**config.mk**
```make
export PLATFORM = ihp-sg13g2
export DESIGN_NAME = tour_cmd_seq_flat
export DESIGN_NICKNAME = d
export VERILOG_FILES = /design/src/rtl/tour_cmd_seq_pkg.sv /design/src/rtl/tour_cmd_seq_if.sv /design/src/rtl/tour_cmd_seq_move_decode.sv /design/src/rtl/tour_cmd_seq.sv /design/src/flat_wrapper.sv
export SDC_FILE = /design/constraint.sdc
export NUM_CORES = 1
export LEC_CHECK = 0
export BUFFER_PORTS_ARGS = -buffer_cell sg13g2_buf_4
export CORE_MARGIN = 20
export CORE_UTILIZATION = 50
export DETAILED_ROUTE_END_ITERATION = 8
export PLACE_DENSITY = 0.79
export SLEW_MARGIN = 20
export SYNTH_ARGS = -nofsm -noshare
export SYNTH_HDL_FRONTEND = slang
export SYNTH_HIERARCHICAL = 1
export SYNTH_SLANG_ARGS = --single-unit
```
**constraint.sdc**
```tcl
create_clock -name clk -period 4.2 [get_ports clk]
set_input_delay 0.42 -clock clk [delete_from_list [all_inputs] [get_ports clk]]
set_output_delay 0.42 -clock clk [all_outputs]
set_load 0.02 [all_outputs]
```
**src/rtl/tour_cmd_seq_pkg.sv**
```systemverilog
// Shared constants for the knight's-tour command sequencer: board size, move
// encodings, motion opcodes/headings and the sequencer state type.
package tour_cmd_seq_pkg;

  localparam int NUM_MOVES = 24;
  localparam int IDX_W     = 5;
  localparam int MV_W      = 8;

  localparam logic [IDX_W-1:0] LAST_IDX = IDX_W'(NUM_MOVES - 1);

  localparam logic [3:0] OP_MOVE     = 4'h2;
  localparam logic [3:0] OP_MOVE_FAN = 4'h3;

  localparam logic [7:0] HEAD_N = 8'h00;
  localparam logic [7:0] HEAD_S = 8'h7F;
  localparam logic [7:0] HEAD_E = 8'hBF;
  localparam logic [7:0] HEAD_W = 8'h3F;

  // Move names read as horizontal then vertical step, e.g. R1U2 = (+1,+2).
  localparam logic [MV_W-1:0] MV_R1U2 = 8'h01;
  localparam logic [MV_W-1:0] MV_L1U2 = 8'h02;
  localparam logic [MV_W-1:0] MV_L2U1 = 8'h04;
  localparam logic [MV_W-1:0] MV_L2D1 = 8'h08;
  localparam logic [MV_W-1:0] MV_L1D2 = 8'h10;
  localparam logic [MV_W-1:0] MV_R1D2 = 8'h20;
  localparam logic [MV_W-1:0] MV_R2D1 = 8'h40;
  localparam logic [MV_W-1:0] MV_R2U1 = 8'h80;

  typedef enum logic [2:0] {
    ST_IDLE,
    ST_FETCH,
    ST_DECODE,
    ST_V_ISS,
    ST_V_WT,
    ST_H_ISS,
    ST_H_WT
  } state_t;

  function automatic logic [15:0] mk_cmd(input logic [3:0] op,
                                         input logic [7:0] head,
                                         input logic [3:0] sq);
    return {op, head, sq};
  endfunction

endpackage

```
**src/rtl/tour_cmd_seq_if.sv**
```systemverilog
// Bundle of solver-read and motion-command handshake signals between the
// sequencer (slave) and its environment (master).
interface tour_cmd_seq_if;
  import tour_cmd_seq_pkg::*;

  logic             tour_go;
  logic [MV_W-1:0]  move;
  logic [IDX_W-1:0] mv_indx;
  logic [15:0]      cmd;
  logic             cmd_vld;
  logic             cmd_rdy;
  logic             cmd_cmplt;
  logic             busy;
  logic             tour_done;
  logic             err;

  modport master (
    output tour_go, move, cmd_rdy, cmd_cmplt,
    input  mv_indx, cmd, cmd_vld, busy, tour_done, err
  );

  modport slave (
    input  tour_go, move, cmd_rdy, cmd_cmplt,
    output mv_indx, cmd, cmd_vld, busy, tour_done, err
  );

endinterface

```
**src/rtl/tour_cmd_seq_move_decode.sv**
```systemverilog
// Splits a one-hot knight move into a vertical leg and a horizontal leg
// (heading + square count each) and flags words that are not exactly one-hot.
module tour_cmd_seq_move_decode
  import tour_cmd_seq_pkg::*;
(
  input  logic [MV_W-1:0] i_mv,
  output logic [7:0]      o_v_head,
  output logic [3:0]      o_v_sq,
  output logic [7:0]      o_h_head,
  output logic [3:0]      o_h_sq,
  output logic            o_legal
);

  always_comb begin
    o_v_head = HEAD_N;
    o_v_sq   = 4'd0;
    o_h_head = HEAD_E;
    o_h_sq   = 4'd0;
    o_legal  = $onehot(i_mv);
    case (i_mv)
      MV_R1U2: begin o_v_head = HEAD_N; o_v_sq = 4'd2; o_h_head = HEAD_E; o_h_sq = 4'd1; end
      MV_L1U2: begin o_v_head = HEAD_N; o_v_sq = 4'd2; o_h_head = HEAD_W; o_h_sq = 4'd1; end
      MV_L2U1: begin o_v_head = HEAD_N; o_v_sq = 4'd1; o_h_head = HEAD_W; o_h_sq = 4'd2; end
      MV_L2D1: begin o_v_head = HEAD_S; o_v_sq = 4'd1; o_h_head = HEAD_W; o_h_sq = 4'd2; end
      MV_L1D2: begin o_v_head = HEAD_S; o_v_sq = 4'd2; o_h_head = HEAD_W; o_h_sq = 4'd1; end
      MV_R1D2: begin o_v_head = HEAD_S; o_v_sq = 4'd2; o_h_head = HEAD_E; o_h_sq = 4'd1; end
      MV_R2D1: begin o_v_head = HEAD_S; o_v_sq = 4'd1; o_h_head = HEAD_E; o_h_sq = 4'd2; end
      MV_R2U1: begin o_v_head = HEAD_N; o_v_sq = 4'd1; o_h_head = HEAD_E; o_h_sq = 4'd2; end
      default: begin end
    endcase
  end

endmodule

```
**src/rtl/tour_cmd_seq.sv**
```systemverilog
// Walks the solver's stored tour and issues a vertical then a horizontal motion
// command per move over valid/ready, waiting for each command to complete.
module tour_cmd_seq
  import tour_cmd_seq_pkg::*;
(
  input logic           clk,
  input logic           rst,
  tour_cmd_seq_if.slave bus
);

  state_t           r_state;
  logic [IDX_W-1:0] r_mv_indx;
  logic [MV_W-1:0]  r_mv_q;
  logic [15:0]      r_cmd;
  logic             r_cmd_vld;
  logic             r_busy;
  logic             r_tour_done;
  logic             r_err;

  logic [7:0] w_v_head;
  logic [3:0] w_v_sq;
  logic [7:0] w_h_head;
  logic [3:0] w_h_sq;
  logic       w_legal;

  tour_cmd_seq_move_decode u_decode (
    .i_mv     (r_mv_q),
    .o_v_head (w_v_head),
    .o_v_sq   (w_v_sq),
    .o_h_head (w_h_head),
    .o_h_sq   (w_h_sq),
    .o_legal  (w_legal)
  );

  // FETCH gives the solver one cycle of read latency; DECODE then judges the latched word.
  always_ff @(posedge clk) begin
    if (rst) begin
      r_state     <= ST_IDLE;
      r_mv_indx   <= '0;
      r_mv_q      <= '0;
      r_cmd       <= 16'h0000;
      r_cmd_vld   <= 1'b0;
      r_busy      <= 1'b0;
      r_tour_done <= 1'b0;
      r_err       <= 1'b0;
    end else begin
      r_tour_done <= 1'b0;
      case (r_state)
        ST_IDLE: begin
          if (bus.tour_go) begin
            r_mv_indx <= '0;
            r_busy    <= 1'b1;
            r_err     <= 1'b0;
            r_state   <= ST_FETCH;
          end
        end
        ST_FETCH: begin
          r_mv_q  <= bus.move;
          r_state <= ST_DECODE;
        end
        ST_DECODE: begin
          if (w_legal) begin
            r_cmd     <= mk_cmd(OP_MOVE, w_v_head, w_v_sq);
            r_cmd_vld <= 1'b1;
            r_state   <= ST_V_ISS;
          end else begin
            r_err   <= 1'b1;
            r_busy  <= 1'b0;
            r_state <= ST_IDLE;
          end
        end
        ST_V_ISS: begin
          if (bus.cmd_rdy) begin
            r_cmd_vld <= 1'b0;
            r_state   <= ST_V_WT;
          end
        end
        ST_V_WT: begin
          if (bus.cmd_cmplt) begin
            r_cmd     <= mk_cmd(OP_MOVE_FAN, w_h_head, w_h_sq);
            r_cmd_vld <= 1'b1;
            r_state   <= ST_H_ISS;
          end
        end
        ST_H_ISS: begin
          if (bus.cmd_rdy) begin
            r_cmd_vld <= 1'b0;
            r_state   <= ST_H_WT;
          end
        end
        ST_H_WT: begin
          if (bus.cmd_cmplt) begin
            if (r_mv_indx == LAST_IDX) begin
              r_tour_done <= 1'b1;
              r_busy      <= 1'b0;
              r_mv_indx   <= '0;
              r_state     <= ST_IDLE;
            end else begin
              r_mv_indx <= r_mv_indx + 1'b1;
              r_state   <= ST_FETCH;
            end
          end
        end
        default: r_state <= ST_IDLE;
      endcase
    end
  end

  assign bus.mv_indx   = r_mv_indx;
  assign bus.cmd       = r_cmd;
  assign bus.cmd_vld   = r_cmd_vld;
  assign bus.busy      = r_busy;
  assign bus.tour_done = r_tour_done;
  assign bus.err       = r_err;

endmodule

```
**src/flat_wrapper.sv**
```systemverilog
// flat-port wrapper written by rule: the top's interface ports become plain ports
module tour_cmd_seq_flat import tour_cmd_seq_pkg::*;
  (clk, rst, bus_tour_go, bus_move, bus_cmd_rdy, bus_cmd_cmplt, bus_mv_indx, bus_cmd, bus_cmd_vld, bus_busy, bus_tour_done, bus_err);
  tour_cmd_seq_if bus_i ();
  input logic clk;
  input logic rst;
  input wire logic [$bits(bus_i.tour_go)-1:0] bus_tour_go;
  input wire logic [$bits(bus_i.move)-1:0] bus_move;
  input wire logic [$bits(bus_i.cmd_rdy)-1:0] bus_cmd_rdy;
  input wire logic [$bits(bus_i.cmd_cmplt)-1:0] bus_cmd_cmplt;
  output wire logic [$bits(bus_i.mv_indx)-1:0] bus_mv_indx;
  output wire logic [$bits(bus_i.cmd)-1:0] bus_cmd;
  output wire logic [$bits(bus_i.cmd_vld)-1:0] bus_cmd_vld;
  output wire logic [$bits(bus_i.busy)-1:0] bus_busy;
  output wire logic [$bits(bus_i.tour_done)-1:0] bus_tour_done;
  output wire logic [$bits(bus_i.err)-1:0] bus_err;
  assign bus_i.tour_go = bus_tour_go;
  assign bus_i.move = bus_move;
  assign bus_i.cmd_rdy = bus_cmd_rdy;
  assign bus_i.cmd_cmplt = bus_cmd_cmplt;
  assign bus_mv_indx = bus_i.mv_indx;
  assign bus_cmd = bus_i.cmd;
  assign bus_cmd_vld = bus_i.cmd_vld;
  assign bus_busy = bus_i.busy;
  assign bus_tour_done = bus_i.tour_done;
  assign bus_err = bus_i.err;
  tour_cmd_seq u_core (.clk(clk), .rst(rst), .bus(bus_i));
endmodule
```
# After elaboration in Yosys (flattened, before gate mapping)
# Index checks and enable logic that the tools add are counted.
[word_totals]
ff_bits = 36
romBits = 0
memories = 0
latchBits = 0
in_bits = 13
out_inout_bits = 25
ramBits = 0
[classes]
multipliers = 0
reduce_logical = 18
addsub = 8
shift = 0
magnitude_cmp = 0
n_div = 0
bitwise = 2
n_eq_ne = 25
n_mux = 32
[ops]
columns = ["op", "n"]
rows = [
  ["$mux 16", 2],
  ["$pmux 16 s2", 1],
  ["$pmux 3 s7", 1],
  ["$reduce_or 4->1", 4],
  ["$mux 3", 5],
  ["$mux 5", 3],
  ["$ne 2x2->1 const B", 7],
  ["$mux 1", 11],
  ["$pmux 5 s2", 1],
  ["$reduce_and 5->1", 2],
  ["$eq 3x3->1 const B", 3],
  ["$reduce_and 3->1", 3],
  ["$add 1x1->2", 4],
  ["$eq 8x1->1 const B", 1],
  ["$eq 8x2->1 const B", 1],
  ["$eq 8x3->1 const B", 1],
  ["$eq 8x4->1 const B", 1],
  ["$eq 8x5->1 const B", 1],
  ["$eq 8x6->1 const B", 1],
  ["$eq 8x7->1 const B", 1],
  ["$eq 8x8->1 const B", 1],
  ["$mux 8", 1],
  ["$pmux 2 s2", 2],
  ["$mux 7", 1],
  ["19 further kinds", 26],
]

# Depth between registers and ports, before layout
# Gate-level depths: netlist of run 1.
[depth]
word_depth = 6
ltp_mapped = 9
depth_no_buf = 8

# By module
# The synthesis of run 1 kept the hierarchy.
[by_module_without_submodules]
columns = ["module", "instances", "cells_each", "area_each_um2"]
rows = [
  ["tour_cmd_seq", 1, 218, 3314.7],
  ["tour_cmd_seq_move_decode", 1, 54, 480.8],
]

# Least setup slack after synthesis of run 1
# Ideal clock, no wire load.
[synth_path]
path_kind = "reg-to-reg"
startpoint = "reg u_core.r_mv_q[4]"
endpoint = "reg u_core.r_cmd[10] (netlist: u_core/bus.cmd[10])"
arrival_ps = 1227
synth_period_minus_slack_ps = 1350
required_ps = 4076
path_slack_ps = 2850
stages_incl_launch_ff = 10
cell_sequence = "dfrbpq_1 > or2_2 > a21oi_2 > a22oi_1 > o21ai_1 > nand3b_1 > a21oi_2 > buf_2 > o21ai_1 > a21oi_1"
[synth_via]
elab_chain_len = 6
elab_cells_between_ends = 14
classes_between = "add/sub (3); eq/ne (6); mux (3); reduce/logical (2)"
[synth_lines]
columns = ["element", "line_no", "rtl"]
rows = [
  ["start: declaration", "tour_cmd_seq.sv:13", "logic [MV_W-1:0] r_mv_q;"],
  ["start signal: assignment", "tour_cmd_seq.sv:58", "r_mv_q <= bus.move;"],
  ["$add 1x1->2 (implied by the code)", "tour_cmd_seq_move_decode.sv:19", "o_legal = $onehot(i_mv);"],
  ["$add 2x2->3 (implied by the code)", "tour_cmd_seq_move_decode.sv:19", ""],
  ["$add 4x3->4 (implied by the code)", "tour_cmd_seq_move_decode.sv:19", ""],
  ["$eq 4x1->1", "tour_cmd_seq_move_decode.sv:19", ""],
  ["net u_core.w_legal", "tour_cmd_seq.sv:24", "logic w_legal;"],
  ["$ne 2x2->1 (no line)", "--", ""],
  ["$reduce_and 3->1 (no line)", "--", ""],
  ["end signal: assignment", "tour_cmd_seq.sv:63", "r_cmd <= mk_cmd(OP_MOVE, w_v_head, w_v_sq);"],
  ["end signal: assignment", "tour_cmd_seq.sv:80", "r_cmd <= mk_cmd(OP_MOVE_FAN, w_h_head, w_h_sq);"],
  ["end: declaration", "tour_cmd_seq.sv:14", "logic [15:0] r_cmd;"],
]
# The timed path passes the listed nets, and every way through them passes these cells. The select of a mux whose other input is x is not followed.
# A chain may end at the register's enable or synchronous reset.

# Worst setup path after layout of run 1
[layout_path]
startpoint = "reg u_core.r_mv_q[4]"
endpoint = "reg u_core.r_cmd[8] (netlist: u_core/bus.cmd[8])"
# The elaborated chain is that of the path after synthesis.

==> impl.org, run 1 <==
** Logic synthesis
- Synthesis produced a netlist whose cell count is between 200 and 300.
- Warnings from Yosys :: 5
- Synthesized flop and latch total :: 34
- After synthesis the cells add up to 3800 sq um.
- The netlist uses 33 different library cells.
- Of the synthesized area, sequential elements account for a little over two fifths.
- Mean area per synthesized cell :: 14.0 sq um

** Timing
- Post-route clock skew :: approximately 0.0085 ns
- Number of max-slew violations in the final report :: 0
- Max frequency :: between 0.5 and 0.6 GHz
- Period utilisation layout :: between 40% and 50%
- Across all hold checks on the routed design, the worst slack comes to around 0.31 ns.
- Slew HR :: 88.2%
- Setup slack on the critical path of the routed design comes to 2.46 ns.
- Setup repair after global routing left no endpoint under its margin.
- Hold violation total from the final report :: 0
- Setup tns final :: 0 ns
- Max-fanout violation count :: 0
- The smallest clock period supported by the final layout is computed as 1.74 ns.
- Setup violations remaining at the end of the flow were counted as 0.
- Transition time of the tightest slew-check pin :: 0.295 ns

** Clocking
- The clock drives 34 sinks.
- Worst-Skew Late Latency :: between 0.2 and 0.25 ns
- Clock-pin slew was measured on the worst setup and hold paths at 0.05 ns.
- Number of hold buffers added after cts :: 0
- Clock tree from TritonCTS :: built
- In this run the post-CTS setup repair buffer count came out at 0.
- Clock tree synthesis inserted a total of 9 buffers.
- The H-tree was split into 3 levels.
- In this run the deepest clock path goes through 2 buffers.
- Gates resized during post-CTS repair numbered 0.
- The root buffer cell chosen for the clock tree is buf_4.

** Drt
- TritonRoute pass-1 iters :: 4
- Total wire length after detailed routing :: 6870 microns
- For this run, design rule violations remaining after detail routing come to 0.
- Initial DRC Count :: 138
- Once detail routing completed, the nets flagged for antenna violations numbered 0.
- Ratio of routed vias to standard cells :: 5.36
- Across all layers, the routed design uses 1872 vias.
- Wirelength per Cell :: between 15 and 20 microns

** Floorplanning
- After floorplanning, the core was sized to cover 7220 sq um.
- The die covers 16200 sq um.
- From bottom edge to top edge, the die measures 127 microns.
- Measured along the x axis, the die boundary spans around 130 microns.
- Row Count :: 22
- The flow inserted 0 tap cells.
- Initial Util :: ~53%
- For this design the top-level I/O count stands at 38.

** Layout
- Post-route cell area :: about 4600 sq um
- Share of final-layout standard cells stronger than drive strength 1 :: 14.6%
- Antenna Cells :: 0
- The area growth from synthesis to layout is 22.0%.
- The final layout contains 358 nets.

** Setup path
- Maximum fanout along the worst path :: 8
- R2R cell count :: 10
- The worst setup path is captured at a flop.
- STA classifies the critical path startpoint as a flop.
- STA puts the critical path data arrival time at 1.84 ns.
- Data required time of the critical path :: around 4.3 ns
- Class of the most critical setup path :: flop to flop

** Run
- Number of violations of the max-capacitance limit :: 0

** Placement
- HPWL after detailed placement :: 5330 microns
- Post-DP Area :: 4470 sq um
- Pre-CTS setup slack :: 2.49 ns
- The congestion estimate from routability-driven global placement came to between 0.4 and 0.5.
- In this run the tool buffered the top-level ports with 35 buffer cells.

** Global routing
- Antenna violations before repair :: 0
- Global routing finished with a remaining overflow of 0.
- The first global-routing pass estimated ~11000 microns of wire.
- Total global-route track usage :: 6.26%
- Pin count of the biggest net entering global routing :: 9
- Via count of the first global-routing pass :: roughly 1900

** Min path
- Worst hold path class :: flop to flop
- Hold-critical path depth :: 2

** Pwr
- Across the VDD grid, the largest voltage drop is between 1.5 and 2 mV.
- For this design the static power due to leakage is 0.181 uW.
- Power spread over the standard cell area amounts to 180 nW/um^2.

** Outcome
- The run finished with clean final reports.
## critical path: stages (launching register included)
cell and delay [ns]:
dfrbpq_1 0.24, or2_2 0.19, a21oi_2 0.07, a22oi_1 0.08, o21ai_1 0.20, nand3b_1 0.15, a21oi_2 0.16, buf_1 0.17
buf_1 0.18, o21ai_1 0.10, a21oi_1 0.07
## synthesized netlist by cell type
cell | n | area [sq um]
nor2_2 | 2 | 21.8
tielo | 2 | 14.5
nand3_1 | 3 | 27.2
mux2_1 | 3 | 54.4
nand3b_1 | 3 | 38.1
tiehi | 2 | 14.5
nand2_1 | 22 | 160
a21oi_1 | 43 | 390
and3_1 | 1 | 12.7
buf_8 | 1 | 23.6
or4_1 | 2 | 29.0
inv_1 | 20 | 109
a21oi_2 | 2 | 29.0
buf_4 | 2 | 29.0
xor2_1 | 1 | 14.5
nor2_1 | 10 | 72.6
a21o_1 | 1 | 12.7
nand4_1 | 3 | 32.7
o21ai_1 | 23 | 209
a22oi_1 | 6 | 65.1
or2_1 | 2 | 18.1
dfrbpq_1 | 34 | 1670
buf_2 | 1 | 9.07
xnor2_1 | 2 | 29.0
and2_1 | 7 | 63.5
nand2b_1 | 11 | 99.8
nor4_1 | 4 | 43.5
nor3_1 | 19 | 172
buf_1 | 32 | 232
or2_2 | 1 | 10.9
or3_1 | 3 | 38.1
nor2b_2 | 2 | 25.4
a221oi_1 | 2 | 29.0
## kinds of logic after synthesis
| kind of cell | synth area share [%] |
|---|---|
| buf+inv | 10.6 |
| mux | 1.43 |
| flops | 43.9 |
| other cells | 0.765 |
| compound gates | 19.4 |
| xor+xnor | 1.15 |
| simple gates | 22.8 |
## layout make-up
type                       instances  area [sq um]
clock buffer                       9           131
clock inverter                     6          32.7
fill                             403          2590
inverter                          20           109
multi-input combinational        178          1700
sequential                        34          1670
tie                               48           348
timing repair buffer              54           646
## stage by stage
| stage | std cells | power, uW | util, % |
|---|---|---|---|
| 2_1_floorplan | 316 | 630 | - |
| 3_3_place_gp | 334 | 670 | 61.8 |
| 3_5_place_dp | 334 | 672 | 61.8 |
| 4_1_cts | 349 | 836 | 64.1 |
| 5_1_grt | 349 | 875 | 64.1 |
| 6_report | 349 | 832 | 64.1 |
## worst paths after layout
check	startpoint	to	slack [ns]
min	u_core/bus.busy	u_core/bus.busy	0.31
min reg2reg	u_core/bus.busy	u_core/bus.busy	0.31
max reg2reg	u_core/r_mv_q[4]	u_core/bus.cmd[8]	2.46
max	u_core/r_mv_q[4]	u_core/bus.cmd[8]	2.46
## sequential cells by signal, summed over array words and instances (netlist names)
register              cells
u_core/bus.cmd           14
u_core/r_mv_q             8
u_core/bus.mv_indx        5
u_core/r_state            3
u_core/bus.busy           1
u_core/bus.cmd_vld        1
u_core/bus.err            1
u_core/bus.tour_done      1
## power breakdown
group	switching [uW]	internal [uW]
Combinational	103	72.5
Clock	81.0	82.7
Sequential	16.1	476
## metal layers
layer / share of wire, % / vias up / track usage, % / routed length (microns)
Metal4: 2.6 / 0 / 0.325 / 181
Metal2: 53 / 809 / 16.1 / 3650
Metal5: 0 / - / 0 / 0
Metal3: 44 / 28 / 9.45 / 3040
Metal1: - / 1035 / - / -
## placed cells by master, fill, tap and decap left out, types with 7 or more instances in the layout
cell type / count
buf_4: 44
a21oi_1: 43
tiehi: 40
dfrbpq_1: 34
inv_1: 26
o21ai_1: 23
nand2_1: 22
nor3_1: 19
buf_1: 19
nand2b_1: 11
nor2_1: 10
tielo: 8
and2_1: 7
(Power assumes the default switching activity.)
==> run 2, diff against run 1 <==
--- a/config.mk
+++ b/config.mk
@@ -9,7 +9,7 @@
 export CORE_MARGIN = 20
 export CORE_UTILIZATION = 50
 export DETAILED_ROUTE_END_ITERATION = 8
-export PLACE_DENSITY = 0.79
+export PLACE_DENSITY = 0.82
 export SLEW_MARGIN = 20
 export SYNTH_ARGS = -nofsm -noshare
 export SYNTH_HDL_FRONTEND = slang
==> constraint.sdc (replaced) <==
create_clock -name clk -period 1.4 [get_ports clk]
set_input_delay 0.14 -clock clk [delete_from_list [all_inputs] [get_ports clk]]
set_output_delay 0.14 -clock clk [all_outputs]
set_load 0.02 [all_outputs]
==> impl.org, run 2 (synthesized netlist as in run 1, its figures left out) <==
** Outcome
- Run status: finished, final reports clean (unchanged).

** Placement
- The placed standard-cell area was 4490 sq um (was 4470 sq um).
- The number of input and output port buffers inserted is 35 (unchanged).
- The post-detailed-placement half-perimeter wirelength was 5280 microns (was 5330 microns).
- The worst slack after detailed placement was 0.0207 ns (was 2.49 ns).
- The routability congestion estimate came to 0.489 (was 0.490).

** Pwr
- The peak supply drop was 3.59 mV (was 1.83 mV).
- Sequential Power Share :: 58.3% (was 59.2%)
- The internal power is 1930 uW (was 632 uW).
- Sw Pwr :: 614 uW (was 200 uW)
- Switching Fraction :: 24.1% (was 24.0%)
- The clock share of power was 19.2% (was 19.7%).
- The total power came to 2550 uW (was 832 uW).
- The leakage power total is 0.177 uW (was 0.181 uW).
- The total power per unit cell area came to 529 nW/um^2 (was 180 nW/um^2).
- Share of power burned in combinational logic :: 22.5% (was 21.1%)

** Timing
- Number of max-slew violations in the final report :: 0 (unchanged)
- Max frequency :: 0.723 GHz (was 0.574 GHz)
- Hold violation total from the final report :: 0 (unchanged)
- The normalized max-slew margin came to 88.0% (was 88.2%).
- The post-route clock skew came to 0.00795 ns (was 0.00847 ns).
- Crit path time final :: 1.38 ns (was 1.74 ns)
- Setup repair after global routing missed its margin: yes (was no).
- Setup tns final :: 0 ns (unchanged)
- Period utilisation layout :: 98.8% (was 41.4%)
- Post-route worst setup slack :: 0.0173 ns (was 2.46 ns)
- The final count of negative-setup-slack endpoints was 0 (unchanged).
- The number of max-fanout violations in the final report is 0 (unchanged).
- The slew at the pin with the worst max-slew slack came to 0.301 ns (was 0.295 ns).
- The final-layout worst hold slack came to 0.0716 ns (was 0.308 ns).

** Drt
- Ratio of routed vias to standard cells :: 5.42 (was 5.36)
- Via count :: 1967 (was 1872)
- The detailed-route wire length is 6980 microns (was 6870 microns).
- Initial DRC Count :: 120 (was 138)
- The post-detailed-route DRC marker count was 0 (unchanged).
- The antenna violation net count after detailed routing came to 0 (unchanged).
- TritonRoute pass-1 iters :: 4 (unchanged)
- Wirelength per Cell :: 19.2 microns (was 19.7 microns)

** Global routing
- The initial antenna violation count was 0 (unchanged).
- Total global-route track usage :: 6.03% (was 6.26%)
- Global-route wire length before repair :: 10900 microns (was 11300 microns)
- The via count of the first global-routing pass was 1835 (was 1881).
- Pin count of the biggest net entering global routing :: 9 (unchanged)
- The aggregate global routing overflow was 0 (unchanged).

** Floorplanning
- The area of the die was 16200 sq um (unchanged).
- The height of the die was 127 microns (unchanged).
- Num tapcells :: 0 (unchanged)
- Die extent in x :: 127 microns (unchanged)
- Row Count :: 22 (unchanged)
- Core outline area :: 7220 sq um (unchanged)
- Number of I/O pins :: 38 (unchanged)
- The initial cell density of the core came to 52.5% (unchanged).

** Setup path
- The critical path capture point type is a flop (unchanged).
- The required time reported for the critical path endpoint was 1.50 ns (was 4.30 ns).
- R2R cell count :: 10 (unchanged)
- The endpoint of the worst-slack reg-to-reg timing path was u_core/bus.cmd[3] (was u_core/bus.cmd[8]).
- Maximum fanout along the worst path :: 7 (was 8)
- The setup slack on the worst flop-to-flop path is 0.02 ns (was 2.46 ns).
- Class of the most critical setup path :: flop to flop (unchanged)
- The source of the worst register-to-register timing path is u_core/r_mv_q[5] (was u_core/r_mv_q[4]).
- The kind of start point of the critical path was a flop (unchanged).
- Crit path arrival time :: 1.48 ns (was 1.84 ns)

** Clocking
- The number of buffers inserted during clock tree synthesis is 9 (unchanged).
- The clock edge transition at the registers on the reported setup and hold paths was 0.04 ns (was 0.05 ns).
- Number of buffers on the longest clock path :: 2 (unchanged)
- The number of sinks handled by clock tree synthesis is 34 (unchanged).
- The depth of the CTS H-tree came to 3 (unchanged).
- Clock tree from TritonCTS :: built (unchanged)
- Number of hold buffers added after cts :: 0 (unchanged)
- The clock root buffer master is buf_4 (unchanged).
- Worst-Skew Late Latency :: 0.23 ns (about the same)

** Layout
- The final net count is 372 (was 358).
- Antenna Cells :: 0 (unchanged)
- The area added between synthesis and finish was 26.8% (was 22.0%).
- Most frequent cells in the layout :: buf_4, a21oi_1, tiehi, dfrbpq_1, buf_1 (was buf_4, a21oi_1, tiehi, dfrbpq_1, inv_1)
- The post-route standard cell area excluding fillers came to 4810 sq um (was 4630 sq um).
- Commonest non-fill, non-tap cell in the layout :: buf_4 (unchanged)
- The layout cell share with drive strength beyond 1 was 16.8% (was 14.6%).
- Number of flip-flops in the largest register :: 14 (unchanged)

** Min path
- Min-Delay Startpoint :: rst (was u_core/bus.busy)
- Worst hold path class :: input port to flop (was flop to flop)
- Sink of the worst hold path :: u_core/r_state[2] (was u_core/bus.busy)
- The number of instances on the worst hold path is 2 (unchanged).

** Run
- The max-cap violation count is 0 (unchanged).
run 2: worst max-delay path: stages (launching register included):
cell	delay (ns)
dfrbpq_2	0.20
or2_2	0.16
a21oi_2	0.08
a22oi_1	0.08
o21ai_1	0.13
nand3b_1	0.12
a21oi_2	0.15
buf_8	0.11
buf_8	0.07
o21ai_1	0.07
a21oi_1	0.08
run 2: what timing repair did:
| action | CTS | global route |
|---|---|---|
| setup buffers | 0 | 12 |
| endpoints found under the hold margin | 0 | 0 |
| setup endpoints to repair | 0 | 11 |
| gates resized for setup | 0 | 11 |
run 2: worst max-delay path by stage:
stage	start	end	slack [ns]
2_1_floorplan	u_core/r_mv_q[4]	u_core/bus.cmd[10]	0.05
3_5_place_dp	u_core/r_mv_q[5]	u_core/bus.cmd[2]	0.02
4_1_cts	u_core/r_mv_q[5]	u_core/bus.cmd[2]	0.005
3_3_place_gp	u_core/r_mv_q[3]	u_core/bus.cmd[7]	0.07
6_report	u_core/r_mv_q[5]	u_core/bus.cmd[3]	0.02
5_1_grt	u_core/r_mv_q[5]	u_core/bus.cmd[11]	-0.09
run 2: area by class of cell:
| class | instances | area [sq um] |
|---|---|---|
| Clock buffer | 9 | 131 |
| Clock inverter | 6 | 32.7 |
| Fill cell | 375 | 2410 |
| Inverter | 20 | 109 |
| Multi-Input combinational cell | 178 | 1710 |
| Sequential cell | 34 | 1670 |
| Tie cell | 48 | 348 |
| Timing Repair Buffer | 68 | 816 |
run 2: layer usage:
layer | wire length [microns] | part of all wire [%] | GRT usage (%)
Metal2 | 3910 | 56 | 15.9
Metal3 | 2960 | 42 | 9.12
Metal4 | 104 | 1.5 | 0
Metal5 | 0 | 0 | 0
run 2: power groups by stage:
stage / clock network (uW) / registers (uW) / logic, uW
floorplan: 0 / 1510 / 378
global placement: 0 / 1500 / 512
detailed placement: 0 / 1500 / 522
CTS: 503 / 1480 / 525
global route: 546 / 1490 / 627
finish: 489 / 1490 / 572
run 2: per-stage QoR:
step / util (%) / instances
floorplan: - / 316
global placement: 62.1 / 336
detailed placement: 62.1 / 336
CTS: 64.4 / 351
global route: 66.6 / 363
finish: 66.6 / 363
==> run 3, diff against run 2 <==
--- a/config.mk
+++ b/config.mk
@@ -10,8 +10,8 @@
 export CORE_UTILIZATION = 50
 export DETAILED_ROUTE_END_ITERATION = 8
 export PLACE_DENSITY = 0.82
-export SLEW_MARGIN = 20
 export SYNTH_ARGS = -nofsm -noshare
 export SYNTH_HDL_FRONTEND = slang
 export SYNTH_HIERARCHICAL = 1
 export SYNTH_SLANG_ARGS = --single-unit
+export TNS_END_PERCENT = 5
==> constraint.sdc (replaced) <==
create_clock -name clk -period 1.4 [get_ports clk]
set_input_delay 0.14 -clock clk [delete_from_list [all_inputs] [get_ports clk]]
set_output_delay 0.14 -clock clk [all_outputs]
set_load 0.1 [all_outputs]
==> impl.org, run 3 (synthesized netlist as in run 1, its figures left out) <==
** Floorplanning
- Area enclosed by the die boundary :: 16200 sq um (unchanged)
- Core outline area :: 7220 sq um (unchanged)
- The count of inserted tapcells is 0 (unchanged).
- Number of I/O pins :: 38 (unchanged)
- The initial cell density of the core came to 52.5% (unchanged).
- Die extent in x :: 127 microns (unchanged)
- The height of the die was 127 microns (unchanged).
- Row Count :: 22 (unchanged)

** Drt
- Via count :: 1909 (was 1967)
- The highest signal layer in the routed design was Metal4 (unchanged).
- The post-detailed-route DRC marker count is 0 (unchanged).
- Ratio of routed vias to standard cells :: 5.36 (was 5.42)
- Initial DRC Count :: 118 (was 120)
- The Metal3 wire length came to 2860 microns (was 2960 microns).
- The routed length on Metal4 was 175 microns (was 104 microns).
- Routed length on Metal2 :: 3690 microns (was 3910 microns)
- Antenna viol nets, final :: 0 (unchanged)
- TritonRoute pass-1 iters :: 4 (unchanged)
- The mean routed wirelength per cell is 18.9 microns (was 19.2 microns).
- Total wire length after detailed routing :: 6720 microns (was 6980 microns)

** Timing
- Setup repair after global routing missed its margin :: yes (unchanged)
- The share of the cycle needed by the critical path after routing is 99.2% (was 98.8%).
- Setup tns final :: 0 ns (unchanged)
- Number of max-slew violations in the final report :: 0 (unchanged)
- Fin Hold WS :: 0.0752 ns (was 0.0716 ns)
- Post-route clock skew :: 0.00791 ns (was 0.00795 ns)
- The final count of negative-setup-slack endpoints is 0 (unchanged).
- Max frequency :: 0.720 GHz (was 0.723 GHz)
- Transition time of the tightest slew-check pin :: 0.291 ns (was 0.301 ns)
- The least setup slack across all paths after layout is 0.0108 ns (was 0.0173 ns).
- Slew HR :: 88.4% (was 88.0%)
- Hold violation total from the final report :: 0 (unchanged)
- Max-fanout violation count :: 0 (unchanged)
- Crit path time final :: 1.39 ns (was 1.38 ns)

** Layout
- Number of nets at the end of the flow :: 365 (was 372)
- The layout cell share with drive strength beyond 1 was 16.3% (was 16.8%).
- The area added between synthesis and finish is 24.0% (was 26.8%).
- The post-route standard cell area excluding fillers came to 4710 sq um (was 4810 sq um).
- The flip-flop count of the largest register after layout came to 14 (unchanged).
- The antenna diode count is 0 (unchanged).
- Commonest non-fill, non-tap cell in the layout :: buf_4 (unchanged)
- The number of filler instances in the final layout is 384 (was 375).
- Most frequent cells in the layout: buf_4, a21oi_1, tiehi, dfrbpq_1, inv_1 (was buf_4, a21oi_1, tiehi, dfrbpq_1, buf_1).

** Pwr
- Clock network power share :: 18.2% (was 19.2%)
- Internal portion of total power :: 1920 uW (was 1930 uW)
- Largest vdd supply drop :: 3.99 mV (was 3.59 mV)
- The leakage power total is 0.180 uW (was 0.177 uW).
- Switching Fraction :: 28.0% (was 24.1%)
- Sw Pwr :: 746 uW (was 614 uW)
- Sequential Power Share :: 55.8% (was 58.3%)
- The part of the total power dissipated in combinational logic is 25.9% (was 22.5%).
- P per Cell Area :: 565 nW/um^2 (was 529 nW/um^2)

** Min path
- Min-Delay Startpoint :: rst (unchanged)
- The number of instances on the worst hold path is 2 (unchanged).
- The endpoint of the worst hold path is u_core/r_state[2] (unchanged).
- The class of the worst hold path was input port to flop (unchanged).

** Placement
- The post-detailed-placement half-perimeter wirelength was 5280 microns (unchanged).
- The placed standard-cell area is 4490 sq um (unchanged).
- The number of input and output port buffers inserted is 35 (unchanged).
- Pre-CTS setup slack :: 0.0207 ns (unchanged)
- The routability congestion estimate is 0.489 (unchanged).

** Global routing
- Pin count of the biggest net entering global routing :: 9 (unchanged)
- Via count of the first global-routing pass :: 1835 (unchanged)
- Total global-route track usage :: 6.03% (unchanged)
- Global-route wire length before repair :: 10900 microns (unchanged)
- Gr ovfl total :: 0 (unchanged)
- Antenna violations before repair :: 0 (unchanged)

** Setup path
- The length in cells of the worst reg-to-reg path came to 10 (unchanged).
- Ordered list of cells on the worst path: or2_2 -> a21oi_2 -> a22oi_1 -> o21ai_1 -> nand3b_1 -> a21oi_2 -> buf_1 -> buf_1 -> o21ai_1 -> a21oi_1 (was or2_2 -> a21oi_2 -> a22oi_1 -> o21ai_1 -> nand3b_1 -> a21oi_2 -> buf_8 -> buf_8 -> o21ai_1 -> a21oi_1).
- CP peak stage delay :: 0.20 ns (about the same)
- The required time reported for the critical path endpoint came to 1.50 ns (about the same).
- The kind of cell adding the most delay to the critical path is compound AO/OA/AOI/OAI gates (unchanged).
- The kind of critical path is flop to flop (unchanged).
- Slack of the worst reg-to-reg path :: 0.01 ns (was 0.02 ns)
- Standard cell with the maximum stage delay on the critical path :: dfrbpq_2 (unchanged)
- The arrival time at the worst endpoint came to 1.48 ns (about the same).
- Maximum fanout along the worst path :: 6 (was 7)
- Critical Path End Type :: flop (unchanged)
- The number of buffers and inverters on the critical path came to 2 (unchanged).
- The kind of start point of the critical path is a flop (unchanged).
- The endpoint of the worst-slack reg-to-reg timing path was u_core/bus.cmd[11] (was u_core/bus.cmd[3]).
- Critical register-to-register path startpoint :: u_core/r_mv_q[4] (was u_core/r_mv_q[5])

** Clocking
- Count of H-tree levels built during CTS :: 3 (unchanged)
- The number of buffers inserted during clock tree synthesis came to 9 (unchanged).
- Sinks on the clock net :: 34 (unchanged)
- The clock edge transition at the registers on the reported setup and hold paths came to 0.04 ns (about the same).
- Worst-Skew Late Latency :: 0.22 ns (was 0.23 ns)
- The worst-case clock buffer depth came to 2 (unchanged).
- The TritonCTS clock tree is built (unchanged).
- The clock root buffer master was buf_4 (unchanged).

** Run
- Number of violations of the max-capacitance limit :: 0 (unchanged)

** Outcome
- Run status :: finished, final reports clean (unchanged)
==> run 3: cell count changes in the layout (fill, tap and decap cells not counted) <==
| cell | delta |
|---|---|
| nor3_1 | +1 |
| nor3_2 | -1 |
| buf_1 | -5 |
| buf_2 | +1 |
| buf_8 | -3 |
==> run 3: timing repair <==
item,4_1_cts,5_1_grt
hold buffers,0,0
hold endpoints to repair,0,0
setup buffers,0,5
gates resized for setup,0,5
endpoints found under the setup margin,0,11
==> run 3: final cells by class <==
cell class              instances  area [sq um]  area share, %
repair buffers                 61           719           15.3
tie cells                      48           348           7.40
multi-input cells             178          1700           36.1
flip-flops and latches         34          1670           35.5
clock inverters                 6          32.7          0.694
inverters                      20           109           2.31
clock buffers                   9           131           2.77
==> run 3: per-stage QoR <==
stage / std cells / util, % / power (uW)
finish: 356 / 65.2 / 2660
global route: 356 / 65.2 / 2790
CTS: 351 / 64.4 / 2670
detailed placement: 336 / 62.1 / 2180
global placement: 336 / 62.1 / 2160
floorplan: 316 / - / 2040
==> run 3: how the worst max path moves through the flow <==
stage	start	slack [ns]	endpoint	cells after the start
floorplan	u_core/r_mv_q[4]	0.04	u_core/bus.cmd[10]	9
global placement	u_core/r_mv_q[3]	0.07	u_core/bus.cmd[7]	8
detailed placement	u_core/r_mv_q[5]	0.02	u_core/bus.cmd[2]	9
CTS	u_core/r_mv_q[5]	0.005	u_core/bus.cmd[2]	9
global route	u_core/r_mv_q[5]	-0.11	u_core/bus.cmd[11]	10
finish	u_core/r_mv_q[4]	0.01	u_core/bus.cmd[11]	10
==> run 3: layer usage <==
metal | vias to the layer above | global-route usage (%)
Metal5 | - | 0
Metal2 | 824 | 15.9
Metal1 | 1048 | -
Metal4 | 0 | 0
Metal3 | 37 | 9.12
==> run 3: power groups by stage <==
| stage | clock network [uW] | registers [uW] | logic, uW |
|---|---|---|---|
| 4_1_cts | 503 | 1480 | 678 |
| 3_5_place_dp | 0 | 1500 | 675 |
| 5_1_grt | 546 | 1490 | 747 |
| 3_3_place_gp | 0 | 1500 | 665 |
| 6_report | 485 | 1490 | 691 |
| 2_1_floorplan | 0 | 1650 | 386 |
